## config.mk

```make
export PLATFORM = asap7
export DESIGN_NAME = sdram_ex_pattern_ctrl
export DESIGN_NICKNAME = d
export VERILOG_FILES = /design/src/rtl/sdram_ex_pattern_ctrl.sv
export SDC_FILE = /design/constraint.sdc
export NUM_CORES = 1
export LEC_CHECK = 0
export ABC_AREA = 0
export BUFFER_PORTS_ARGS = -buffer_cell BUFx2_ASAP7_75t_R
export CORE_UTILIZATION = 54
export CORNER = BC
export CTS_BUF_LIST = BUFx4_ASAP7_75t_R BUFx8_ASAP7_75t_R BUFx16f_ASAP7_75t_R
export CTS_CLUSTER_SIZE = 20
export DETAILED_ROUTE_END_ITERATION = 7
export PLACE_DENSITY = 0.83
export SETUP_SLACK_MARGIN = 20.0
export SYNTH_ARGS = -nofsm -noshare
export SYNTH_HDL_FRONTEND = slang
export SYNTH_SLANG_ARGS = --single-unit
```

## constraint.sdc

```tcl
# times in ps, capacitances in fF
create_clock -name clk -period 480 [get_ports clk]
set_clock_uncertainty 20 [all_clocks]
set_input_delay 72 -clock clk [delete_from_list [all_inputs] [get_ports clk]]
set_output_delay 72 -clock clk [all_outputs]
set_load 0.5 [all_outputs]
```

## src/rtl/sdram_ex_pattern_ctrl.sv

```systemverilog
// SDRAM example test-path sequencer: writes an LFSR byte stream to SDRAM,
// reads it back, and counts mismatches against the regenerated stream.
module sdram_ex_pattern_ctrl #(
  parameter int unsigned ADDR_W   = 24,
  parameter int unsigned MAX_PEND = 4,
  parameter int unsigned ERR_W    = 16
) (
  input  logic              clk,
  input  logic              reset_n,
  input  logic              start,
  input  logic [ADDR_W-1:0] cfg_base,
  input  logic [ADDR_W-1:0] cfg_len,
  input  logic [7:0]        cfg_seed,
  output logic              busy,
  output logic              done,
  output logic              pass,
  output logic [ERR_W-1:0]  err_count,
  output logic [ADDR_W-1:0] avm_address,
  output logic              avm_write,
  output logic [7:0]        avm_writedata,
  output logic              avm_read,
  input  logic              avm_waitrequest,
  input  logic [7:0]        avm_readdata,
  input  logic              avm_readdatavalid,
  output logic              lfsr_enable,
  output logic              lfsr_pause,
  output logic              lfsr_load,
  output logic [7:0]        lfsr_ldata,
  input  logic [7:0]        lfsr_data
);

  typedef enum logic [2:0] {
    S_IDLE,
    S_LOAD_W,
    S_WRITE,
    S_LOAD_R,
    S_READ,
    S_DRAIN,
    S_DONE
  } state_t;

  localparam logic [3:0] PEND_LIM = 4'(MAX_PEND);

  state_t            state;
  state_t            state_next;

  logic [ADDR_W-1:0] base_q;
  logic [ADDR_W-1:0] len_q;
  logic [ADDR_W-1:0] index_q;
  logic [ADDR_W-1:0] issued_q;
  logic [ADDR_W-1:0] received_q;
  logic [7:0]        seed_q;
  logic [3:0]        pend_q;
  logic [ERR_W-1:0]  err_q;
  logic              pass_q;
  logic              enable_q;

  logic              start_ok;
  logic              wr_fire;
  logic              rd_req;
  logic              rd_fire;
  logic              rd_ret;
  logic [ADDR_W-1:0] last_idx;

  assign start_ok = (state == S_IDLE) && start;
  assign last_idx = len_q - ADDR_W'(1);
  assign wr_fire  = (state == S_WRITE) && !avm_waitrequest;
  assign rd_req   = (state == S_READ) && (issued_q < len_q) && (pend_q < PEND_LIM);
  assign rd_fire  = rd_req && !avm_waitrequest;
  // A return with nothing outstanding cannot belong to this run, so it is dropped.
  assign rd_ret   = avm_readdatavalid && ((state == S_READ) || (state == S_DRAIN))
                    && (pend_q != '0);

  assign err_count     = err_q;
  assign pass          = pass_q;
  assign lfsr_enable   = enable_q;
  assign avm_writedata = lfsr_data;

  // State register
  always_ff @(posedge clk or negedge reset_n) begin
    if (!reset_n) begin
      state <= S_IDLE;
    end else begin
      state <= state_next;
    end
  end

  // Next-state selection
  always_comb begin
    state_next = state;
    unique case (state)
      S_IDLE: begin
        if (start) begin
          state_next = (cfg_len == '0) ? S_DONE : S_LOAD_W;
        end
      end
      S_LOAD_W: state_next = S_WRITE;
      S_WRITE: begin
        if (wr_fire && (index_q == last_idx)) begin
          state_next = S_LOAD_R;
        end
      end
      S_LOAD_R: state_next = S_READ;
      S_READ: begin
        if (rd_fire && (issued_q == last_idx)) begin
          state_next = S_DRAIN;
        end
      end
      S_DRAIN: begin
        if ((pend_q == '0) && (received_q == len_q)) begin
          state_next = S_DONE;
        end
      end
      S_DONE:  state_next = S_IDLE;
      default: state_next = S_IDLE;
    endcase
  end

  // Per-state outputs to the Avalon master port, LFSR controls and status
  always_comb begin
    busy        = 1'b0;
    done        = 1'b0;
    avm_write   = 1'b0;
    avm_read    = 1'b0;
    avm_address = '0;
    lfsr_pause  = 1'b1;
    lfsr_load   = 1'b0;
    lfsr_ldata  = '0;
    unique case (state)
      S_LOAD_W, S_LOAD_R: begin
        busy       = 1'b1;
        lfsr_load  = 1'b1;
        lfsr_ldata = seed_q;
      end
      S_WRITE: begin
        busy        = 1'b1;
        avm_write   = 1'b1;
        avm_address = base_q + index_q;
        lfsr_pause  = !wr_fire;
      end
      S_READ: begin
        busy        = 1'b1;
        avm_read    = rd_req;
        avm_address = base_q + issued_q;
        lfsr_pause  = !avm_readdatavalid;
      end
      S_DRAIN: begin
        busy       = 1'b1;
        lfsr_pause = !avm_readdatavalid;
      end
      S_DONE: begin
        done = 1'b1;
      end
      default: begin
        busy = 1'b0;
      end
    endcase
  end

  // Run configuration, progress counters, pending-read tracking and result
  always_ff @(posedge clk or negedge reset_n) begin
    if (!reset_n) begin
      base_q     <= '0;
      len_q      <= '0;
      seed_q     <= '0;
      index_q    <= '0;
      issued_q   <= '0;
      received_q <= '0;
      pend_q     <= '0;
      err_q      <= '0;
      pass_q     <= 1'b0;
      enable_q   <= 1'b0;
    end else begin
      enable_q <= 1'b1;
      if (start_ok) begin
        base_q     <= cfg_base;
        len_q      <= cfg_len;
        seed_q     <= (cfg_seed == 8'h00) ? 8'h01 : cfg_seed;
        index_q    <= '0;
        issued_q   <= '0;
        received_q <= '0;
        pend_q     <= '0;
        err_q      <= '0;
        // An empty run goes straight to DONE with no errors.
        pass_q     <= (cfg_len == '0);
      end else begin
        if (wr_fire) begin
          index_q <= index_q + ADDR_W'(1);
        end
        if (rd_fire) begin
          issued_q <= issued_q + ADDR_W'(1);
        end
        if (rd_ret) begin
          received_q <= received_q + ADDR_W'(1);
          if ((avm_readdata != lfsr_data) && (err_q != '1)) begin
            err_q <= err_q + ERR_W'(1);
          end
        end
        unique case ({rd_fire, rd_ret})
          2'b10:   pend_q <= pend_q + 4'd1;
          2'b01:   pend_q <= pend_q - 4'd1;
          default: pend_q <= pend_q;
        endcase
        if ((state == S_DRAIN) && (state_next == S_DONE)) begin
          pass_q <= (err_q == '0);
        end
      end
    end
  end

endmodule

```

==> summary.txt, run 1 <==
Clock network
  – Number of H-tree branching levels: 4
  – Clock network latency to the later pin of the worst-skew pair: 83 ps
  – Number of buffers created by CTS: 17
  – Clock sink total: 153
  – Clock tree from TritonCTS: built
  – Clk pin slew, worst setup/hold paths: approximately 12 ps
  – Root Driver: BUFx4
  – Longest Clk Path Bufs: 2

Cells and area
  – Final instance area: between 200 and 250 um^2
  – Number of inserted diodes: 0
  – Fraction of layout instances using a drive strength above 1: 0.4372
  – Final layout net count: 1,730
  – Syn-to-layout area delta: 21.86%

Global routing
  – Maximum number of pins on one net before global-route repair: 61
  – GRT Total Usage: 0.1156
  – Number of global-route vias before repair: 11,860
  – First-pass GRT wire length: slightly below 6000 um
  – Global route total overflow: 0

Logic synthesis
  – Simple-gate share of the synthesized area: 0.2966
  – Post-Synthesis Mean Instance Area: 0.1343 um^2
  – Post-synthesis cell count: around 1,300
  – Xor and xnor fraction of the mapped netlist area: 0.1472
  – Cells taking the most area after synthesis: DFFASRHQNx1 34%, XNOR2x2 11%, AND3x1 5.6%
  – Number of distinct library cells after synthesis: 40
  – Top_reg_cell synth: DFFASRHQNx1
  – Sequential cell area fraction in the yosys report: 0.3429
  – Area leader, netlist: DFFASRHQNx1
  – Count of state elements after synthesis: between 150 and 200
  – Fraction of the mapped netlist area in adder cells: 0.01793
  – Synthesis Warnings: 1
  – Netlist area before placement: 169.1 um^2
  – Main combinational cell family by area after synthesis: simple AND/OR/NAND/NOR gates
  – Fraction of registers with async set/reset: 1.000
  – Share of the synthesized area in compound gates (AO/OA/AOI/OAI): 0.1373
  – Yosys top cell area share: 0.3429

Floorplan
  – Core Footprint: 309.9 um^2
  – Boundary pin count: 141
  – Die Span X: 19.70 um
  – Row Count: 65
  – Effective utilization at floorplan: 0.5458
  – Die outline area: 388.0 um^2
  – Die Y: 19.70 um

Timing
  – Post-layout min period: 502.0 ps
  – Minimum setup slack in the final design: -22.03 ps
  – Finish-stage setup viols: 14
  – Setup repair after global routing missed its margin: true
  – Hold Slack: 5.862 ps
  – Setup_tns: -184.0 ps
  – Slew of the pin with the lowest slew margin: 180.8 ps
  – Portion of the clock cycle consumed by the worst path in the final layout: 1.046
  – Hold Violations, Final: 0
  – Slew Viols, Final: 0
  – Maximum clock frequency: 1992 MHz
  – Max-Slew Margin vs Limit: 0.4351

Routing
  – Routed length on M2: 1384 um
  – Per-cell via count in the routed design: 7.282
  – Routed length per placed instance: 2.078 um
  – Number of search-and-repair iterations in the first detailed-routing pass: 4
  – Number of design-rule violations left by the first detailed-router iteration: 359
  – M4 WL: approximately 380 um
  – Number of remaining DRC errors: 0
  – Overall via count from detail_route: around 13,000
  – Number of nets still failing antenna checks after routing: 0
  – M3 routed wirelength: 1890 um
  – Post-Route WL: 3726 um

Setup path
  – Critical-path cell list: AND2x4, NAND2x2, AO21x1, NOR2x1, FAx1, MAJx2, OA211x2, AND4x1, OA31x2, OA31x2, OA21x2, XOR2x2, AND2x2, BUFx3
  – Crit-path most repeated cell: OA31x2
  – CP required: 388 ps
  – Crit path arrival time: 410 ps
  – Crit. End Element: output port
  – Critical path launch point type: register
  – Slowest cell on crit path: DFFASRHQNx1
  – Largest driver fanout on the critical path: 4
  – Stage delay of the slowest cell on the critical path: 50 ps
  – Type of the worst setup path: reg2out

Job
  – Number of maximum-capacitance violations: 0

Power
  – Leakage: 130.8 nW
  – IR drop worst, VDD: 3930 uV
  – Power Dens Cells: 8164 nW/um^2

Run status
  – Violated checks: negative setup slack
  – Result of the run: finished, violations left

Place
  – Last weighted congestion value of the routability-driven placer: 0.5777
  – Cell area after placement: 185.8 um^2
  – Count of buffers inserted at the top-level ports: 140
  – DP HPWL: 2753 um

Hold path
  – Worst min path class: in2async
[layout by cell type, fill, tap and decap left out, types with 8 or more instances in the layout]
cell type	count
AND5x1	12
NOR2x1	72
BUFx16f	16
MAJx2	20
BUFx2	228
AND3x1	102
OA21x2	47
AO21x1	89
AOI21x1	8
INVx1	76
XOR2x2	35
AND4x1	29
OR4x1	28
XNOR2x2	118
OAI21x1	29
NOR3x1	10
OR2x2	45
BUFx3	64
DFFASRHQNx1	153
NAND2x1	68
AND2x2	75
OR5x1	15
BUFx6f	10
OR3x1	74
TIEHIx1	154
OA211x2	18
[synthesized netlist by cell type (2+ instances only)]
| library cell | count |
|---|---|
| MAJx2 | 20 |
| AND4x1 | 29 |
| FAx1 | 2 |
| AO32x1 | 4 |
| DFFASRHQNx1 | 153 |
| OA21x2 | 47 |
| OR2x2 | 45 |
| OA33x2 | 3 |
| OA22x2 | 4 |
| AND5x1 | 12 |
| OR4x1 | 28 |
| OAI21x1 | 29 |
| OA211x2 | 18 |
| OR5x1 | 15 |
| AO22x1 | 5 |
| AND2x2 | 76 |
| BUFx2 | 85 |
| AOI21x1 | 8 |
| OA31x2 | 5 |
| AO21x1 | 91 |
| NOR3x1 | 10 |
| NAND2x1 | 70 |
| XOR2x2 | 35 |
| NOR2x1 | 72 |
| AND3x1 | 109 |
| XNOR2x2 | 118 |
| XNOR2x1 | 2 |
| OR3x1 | 76 |
| INVx1 | 77 |
[timing repair]
item	4_1_cts	5_1_grt
cloned	2	0
pin swaps	33	15
setup buffers	29	8
gates resized for setup	45	5
setup endpoints to repair	18	17
hold endpoints to repair	97	1
hold buffers	102	1
[where the power goes]
group	leakage (nW)	internal (mW)	switching, mW	total, mW
combinational	107	0.330	0.213	0.543
clock	6.38	0.349	0.248	0.596
sequential	17.9	0.452	0.0915	0.543
total	131	1.13	0.552	1.68
[path summary, 6_finish.rpt]
kind | from | end | slack [ps] | cells past startpoint
max reg2reg | state[0]$_DFF_PN0_ | index_q[23]$_DFFE_PN0P_ | 28 | 13
min | reset_n | seed_q[2]$_DFFE_PN0P_ | 6 | 3
max | state[0]$_DFF_PN0_ | avm_address[18] | -22 | 14
min in group clk | cfg_len[9] | len_q[9]$_DFFE_PN0P_ | 6 | 4
max in group asynchronous | reset_n | received_q[5]$_DFFE_PN0P_ | 307 | 4
min reg2reg | seed_q[0]$_DFFE_PN0P_ | seed_q[0]$_DFFE_PN0P_ | 22 | 1
[state kept, by name, summed over array words and instances (netlist names)]
| register | cells |
|---|---|
| index_q | 24 |
| seed_q | 8 |
| issued_q | 24 |
| pass | 1 |
| lfsr_enable | 1 |
| pend_q | 4 |
| len_q | 24 |
| err_count | 16 |
| state | 3 |
| base_q | 24 |
| received_q | 24 |
[metal layers]
layer,vias up,GRT usage,part of all wire
M7,-,0,0
M6,0,0,0
M5,0,0.01880,0.019
M4,85,0.02781,0.10
M3,876,0.2404,0.51
M2,7158,0.2748,0.37
M1,4937,-,-
[logic make-up (layout without fill, tap and decap cells)]
kind of cell,Yosys count,after routing
AOI/OAI and AO/OA,219,219
xor gates and xnor gates,155,155
adders and majority gates,22,22
buffers and inverters,164,413
DFF,153,153
other,1,154
and+or+nand+nor,545,547
[per-stage QoR]
stage / instances / setup slack [ps] / total power, mW / utilization
final: 1793 / -22.03 / 1.683 / 0.6651
after global routing: 1793 / -35.81 / 1.727 / 0.6651
after CTS: 1784 / -15.57 / 1.678 / 0.6617
after detailed placement: 1620 / 34.88 / 1.050 / 0.5997
after global placement: 1620 / 40.78 / 1.042 / 0.5997
after floorplan: 1412 / 24.13 / 0.9520 / -
[final cells by class]
type / count / area [um^2]
inverters: 77 / 3.397
tie cells: 154 / 6.736
clock buffers: 17 / 5.234
fillers: 1543 / 103.8
well taps: 130 / 3.791
repair buffers: 305 / 24.47
clock inverters: 14 / 2.216
flip-flops and latches: 153 / 58.00
multi-input cells: 943 / 102.3
[worst max-delay path, delay by kind of cell (launching register included)]
| family | cells | cell delay (ps) |
|---|---|---|
| compound gates | 5 | 101 |
| simple gates | 5 | 92 |
| flops | 1 | 50 |
| fa+ha+maj | 2 | 49 |
| xor+xnor | 1 | 23 |
| buf+inv | 1 | 11 |
Note: power is estimated with default switching activity, not from simulation.
==> run 2: changes to the inputs <==
Settings changed: SKIP_LAST_GASP from default to 1.
==> run 2 against run 1 <==
Net effect:
- the flow still finishes with violations (negative setup slack)
- register-to-register slack barely moved
- sequential share of layout area about the same
- non-clock buffer count down 2
- worst setup slack better by 0.064 ps
- critical path type unchanged
- critical endpoint unchanged
- highest routed layer unchanged
==> summary.txt, run 2 (synthesis results as in run 1) <==
Floorplan
  – Die Span X: 19.70 um
  – Die Y: 19.70 um
  – Core Footprint: 309.9 um^2
  – Boundary pin count: 141
  – Effective utilization at floorplan: 0.5458
  – Die outline area: 388.0 um^2
  – Row Count: 65

Global routing
  – GRT Total Usage: 0.1156
  – Maximum number of pins on one net before global-route repair: 61
  – First-pass GRT wire length: 5856 um
  – Global route total overflow: 0
  – Number of global-route vias before repair: approximately 12,000

Setup path
  – CP required: 388 ps
  – Worst flop-to-flop path startpoint: state[0]$_DFF_PN0_
  – Crit-path most repeated cell: OA31x2
  – Crit-path leading delay family: compound AO/OA/AOI/OAI gates
  – Slowest cell on crit path: DFFASRHQNx1
  – Worst path depth: 14
  – CP bufs+invs: 1
  – Critical-path cell list: AND2x4, NAND2x2, AO21x1, NOR2x1, FAx1, MAJx2, OA211x2, AND4x1, OA31x2, OA31x2, OA21x2, XOR2x2, AND2x2, BUFx3
  – Number of cell instances on the worst register-to-register path: 13
  – Setup crit start: state[0]$_DFF_PN0_
  – Stage delay of the slowest cell on the critical path: 50 ps
  – Critical path launch point type: register
  – Termination of the worst setup path: avm_address[18]
  – Type of the worst setup path: reg2out
  – Worst R2R End: index_q[23]$_DFFE_PN0P_
  – Crit path arrival time: 410 ps
  – Largest driver fanout on the critical path: 4
  – Register-to-register path setup slack: 27 ps
  – Crit. End Element: output port

Timing
  – Post-layout min period: 502.0 ps
  – Max-Slew Margin vs Limit: 0.4295
  – Minimum setup slack in the final design: -21.97 ps
  – Finish-stage setup viols: 13
  – Slew Viols, Final: 0
  – Maximum clock frequency: 1992 MHz
  – Hold Violations, Final: 0
  – Portion of the clock cycle consumed by the worst path in the final layout: 1.046
  – Setup_tns: -183.7 ps
  – Setup repair after global routing missed its margin: true
  – Slew of the pin with the lowest slew margin: around 180 ps

Place
  – Count of buffers inserted at the top-level ports: 140
  – Cell area after placement: approximately 190 um^2
  – DP HPWL: 2753 um
  – Last weighted congestion value of the routability-driven placer: approximately 0.58

Clock network
  – Clock sink total: around 150
  – Clock network latency to the later pin of the worst-skew pair: 84 ps
  – Clock tree from TritonCTS: built
  – Longest Clk Path Bufs: 2
  – Number of buffers created by CTS: 17
  – Clk pin slew, worst setup/hold paths: 12 ps
  – Number of H-tree branching levels: 4
  – Root Driver: BUFx4

Job
  – Number of maximum-capacitance violations: 0

Hold path
  – Worst min path class: in2async

Power
  – Leakage: 130.6 nW
  – Power Dens Cells: 8166 nW/um^2
  – IR drop worst, VDD: between 3000 and 4000 uV
  – Total power: between 1.5 and 2 mW

Routing
  – Number of nets still failing antenna checks after routing: 0
  – Routed length per placed instance: 2.079 um
  – Number of design-rule violations left by the first detailed-router iteration: 379
  – Number of remaining DRC errors: 0
  – Overall via count from detail_route: 13,070
  – Number of search-and-repair iterations in the first detailed-routing pass: 4
  – Post-Route WL: between 3000 and 4000 um
  – Per-cell via count in the routed design: 7.298

Cells and area
  – Fraction of layout instances using a drive strength above 1: 0.4359
  – # fillers: 1,548
  – Final layout net count: 1,728
  – Number of inserted diodes: 0
  – Final instance area: 205.9 um^2
  – Commonest non-fill, non-tap cells in the layout: 232 x BUFx2, 154 x TIEHIx1, 153 x DFFASRHQNx1
  – Most common library cell in the layout ignoring fill and taps: BUFx2
  – Syn-to-layout area delta: 21.72%

Run status
  – Result of the run: finished, violations left
  – Violated checks: negative setup slack
==> run 2: layer usage <==
metal / track usage / up-vias / wire, um
M1: - / 4933 / -
M6: 0 / 0 / 0
M3: 0.2403 / 903 / 1890
M5: 0.01880 / 0 / 70
M4: 0.02791 / 79 / 386
M2: 0.2750 / 7156 / 1377
M7: 0 / - / 0
==> run 2: worst min-delay path by stage <==
stage	slack (ps)	endpoint	start
after floorplan	20	seed_q[0]$_DFFE_PN0P_	seed_q[0]$_DFFE_PN0P_
after global placement	21	seed_q[0]$_DFFE_PN0P_	seed_q[0]$_DFFE_PN0P_
after detailed placement	22	seed_q[0]$_DFFE_PN0P_	seed_q[0]$_DFFE_PN0P_
after CTS	1	len_q[9]$_DFFE_PN0P_	cfg_len[9]
after global routing	1	len_q[9]$_DFFE_PN0P_	cfg_len[9]
final	5	seed_q[2]$_DFFE_PN0P_	reset_n
==> run 2: what timing repair did <==
item                                    4_1_cts  5_1_grt
endpoints found under the hold margin        97        1
setup buffers                                29        6
endpoints found under the setup margin       18       17
hold buffers                                102        1
gates resized for setup                      39        6
cloned                                        2        0
pin swaps                                    32       15
==> run 2: layout make-up <==
cell class / count / area [um^2] / share of cell area
tie: 154 / 6.736 / 0.03272
timing repair buffer: 303 / 24.23 / 0.1177
inverter: 77 / 3.397 / 0.01650
clock buffer: 17 / 5.234 / 0.02543
clock inverter: 14 / 2.216 / 0.01077
sequential: 153 / 58.00 / 0.2817
tap: 130 / 3.791 / 0.01841
multi-input combinational: 943 / 102.3 / 0.4967
==> run 2: stage by stage <==
stage          worst slack (ps)  hold WS, ps  cells  utilization
4_1_cts                  -15.57        1.364   1784       0.6614
3_3_place_gp              40.78        20.61   1620       0.5997
2_1_floorplan             24.13        19.57   1412            -
3_5_place_dp              34.88        21.73   1620       0.5997
5_1_grt                  -35.81        1.272   1791       0.6643
6_report                 -21.97        5.133   1791       0.6643
==> run 2: tightest hold or removal path, stage by stage <==
cell and delay [ps]:
BUFx2 10, BUFx2 11, BUFx3 39
==> run 2: report_power, final <==
part	switching (mW)	internal (mW)	total, mW
Sequential	0.0913	0.452	0.543
Combinational	0.212	0.329	0.541
Clock	0.248	0.349	0.597
Total	0.552	1.13	1.68
==> run 3: changes to the inputs <==
Settings changed: SKIP_CTS_REPAIR_TIMING from default to 1.
Clock period 480 ps to 460 ps, I/O delays scaled along.
==> run 3 against run 2 <==
Net effect:
- the run still ends with negative setup slack unresolved
- hold slack worse by 2.3 ps
- core utilization is 0.34 points lower
- first-iteration DRC count is 5.3% lower
- sequential power is 3% higher
- critical path depth stayed put
- clock power is 9.0% higher
- via count is 0.25% higher
- power is 5.8% higher
- die area stayed put
- final cell count is 0.50% lower
- critical path type unchanged
==> summary.txt, run 3 (synthesis results as in run 1) <==
Run status
  – Result of the run: finished, violations left
  – Violated checks: negative setup slack

Timing
  – Setup repair after global routing missed its margin: true
  – Post-layout min period: between 500 and 600 ps
  – Finish-stage setup viols: 16
  – Minimum setup slack in the final design: -42.71 ps
  – Hold Violations, Final: 0
  – Max-Slew Margin vs Limit: 0.2850
  – Slew of the pin with the lowest slew margin: 228.8 ps
  – Maximum clock frequency: between 1500 and 2000 MHz
  – Portion of the clock cycle consumed by the worst path in the final layout: 1.093
  – Slew Viols, Final: 0

Setup path
  – Crit. End Element: output port
  – CP required: 371 ps
  – Number of cell instances on the worst register-to-register path: 12
  – Critical path launch point type: register
  – Crit path arrival time: between 400 and 500 ps
  – Type of the worst setup path: reg2out
  – Largest driver fanout on the critical path: 5

Global routing
  – GRT Total Usage: 0.1097
  – Maximum number of pins on one net before global-route repair: 104
  – First-pass GRT wire length: 5502 um
  – Number of global-route vias before repair: 11,040
  – Global route total overflow: 0

Cells and area
  – Number of inserted diodes: 0
  – Final layout net count: 1,718
  – Syn-to-layout area delta: 21.09%
  – Fraction of layout instances using a drive strength above 1: 0.4310
  – # fillers: 1,495
  – Final standard cell utilization of the core: 0.6608
  – Most common library cell in the layout ignoring fill and taps: BUFx2
  – Final instance area: 204.8 um^2
  – Multi-input gate area: 102.0 um^2
  – Area of all sequential standard cells: 58.00 um^2
  – Commonest non-fill, non-tap cells in the layout: 237 x BUFx2, 154 x TIEHIx1, 153 x DFFASRHQNx1

Clock network
  – Clk pin slew, worst setup/hold paths: 16 ps
  – Clock network latency to the later pin of the worst-skew pair: approximately 85 ps
  – Clock tree from TritonCTS: built
  – Number of buffers created by CTS: 17
  – Root Driver: BUFx4
  – Longest Clk Path Bufs: 2
  – Clock sink total: 153
  – Number of H-tree branching levels: 4

Place
  – DP HPWL: 2694 um
  – Cell area after placement: around 190 um^2
  – DP Worst Slack: 23.89 ps
  – Count of buffers inserted at the top-level ports: 140
  – Last weighted congestion value of the routability-driven placer: about 0.6

Floorplan
  – Effective utilization at floorplan: 0.5458
  – Core Footprint: between 300 and 400 um^2
  – Boundary pin count: 141
  – Die outline area: 388.0 um^2
  – Die Y: 19.70 um
  – Row Count: 65
  – Die Span X: 19.70 um

Routing
  – Routed length per placed instance: 2.054 um
  – Number of nets still failing antenna checks after routing: 0
  – Overall via count from detail_route: roughly 13,000
  – Number of design-rule violations left by the first detailed-router iteration: between 300 and 400
  – Post-Route WL: 3660 um
  – Per-cell via count in the routed design: 7.354
  – Number of remaining DRC errors: 0
  – Number of search-and-repair iterations in the first detailed-routing pass: 4

Power
  – Switching power as a share of total power: 0.3264
  – Power Dens Cells: 8684 nW/um^2
  – Total net switching power: 0.5804 mW
  – Leakage: around 130 nW
  – Gate power share: 0.318
  – Sequential share of power: 0.316
  – IR drop worst, VDD: 4012 uV
  – Clock share of power: 0.366
  – Total power: 1.778 mW
  – Cell-internal power: 1.198 mW

Hold path
  – Instance count along the most critical hold path: 4
  – Worst min path class: in2reg

Job
  – Number of maximum-capacitance violations: 0
-- run 3: cell count changes in the layout (fill, tap and decap cells not counted), sizes merged --
cell / delta
INV: -2
CKINVDC: +1
BUF: -8
-- run 3: final timing paths --
path	from	end	slack (ps)
setup / recovery	state[1]$_DFF_PN0_	avm_address[18]	-43
hold reg to reg	seed_q[0]$_DFFE_PN0P_	seed_q[0]$_DFFE_PN0P_	21
max in group asynchronous	reset_n	len_q[4]$_DFFE_PN0P_	301
setup reg to reg	state[2]$_DFF_PN0_	index_q[23]$_DFFE_PN0P_	11
hold / removal	cfg_len[18]	len_q[18]$_DFFE_PN0P_	3
min in group asynchronous	reset_n	base_q[18]$_DFFE_PN0P_	4
-- run 3: metrics by stage --
stage          setup TNS [ps]  hold WS, ps  std cells
2_1_floorplan               0        19.57       1412
3_3_place_gp                0        20.71       1625
3_5_place_dp                0        21.05       1625
4_1_cts                -604.0       -26.88       1657
5_1_grt                -551.5        1.528       1782
6_report               -391.4        2.837       1782
-- run 3: cell type report --
cell class | count | area share
multi-input combinational | 943 | 0.4979
sequential | 153 | 0.2832
timing repair buffer | 293 | 0.1111
tie | 154 | 0.03289
clock buffer | 19 | 0.02727
tap | 130 | 0.01851
inverter | 77 | 0.01659
clock inverter | 13 | 0.01253
-- run 3: layer usage --
metal | track usage | vias to the layer above | routed length [um]
M1 | - | 4915 | -
M2 | 0.2664 | 7182 | 1366
M3 | 0.2178 | 909 | 1815
M4 | 0.03043 | 98 | 398
M5 | 0.02134 | 0 | 79
M6 | 0 | 0 | 0
M7 | 0 | - | 0
-- run 3: critical path: stages, from the launching register on --
cell         delay, ps
DFFASRHQNx1         50
AND2x4              24
NAND2x2             15
AND2x4              17
NOR2x1              12
FAx1                27
MAJx2               28
OA211x2             19
AND4x2              28
OA31x2              25
OA31x2              21
OA21x2              16
XOR2x2              23
AND2x2              14
BUFx3               11
-- run 3: power groups by stage --
stage / registers (mW) / clock network, mW / logic (mW)
final: 0.561 / 0.651 / 0.566
after global routing: 0.565 / 0.672 / 0.589
after CTS: 0.560 / 0.655 / 0.534
after global placement: 0.566 / 0 / 0.525
after floorplan: 0.544 / 0 / 0.449
after detailed placement: 0.568 / 0 / 0.530
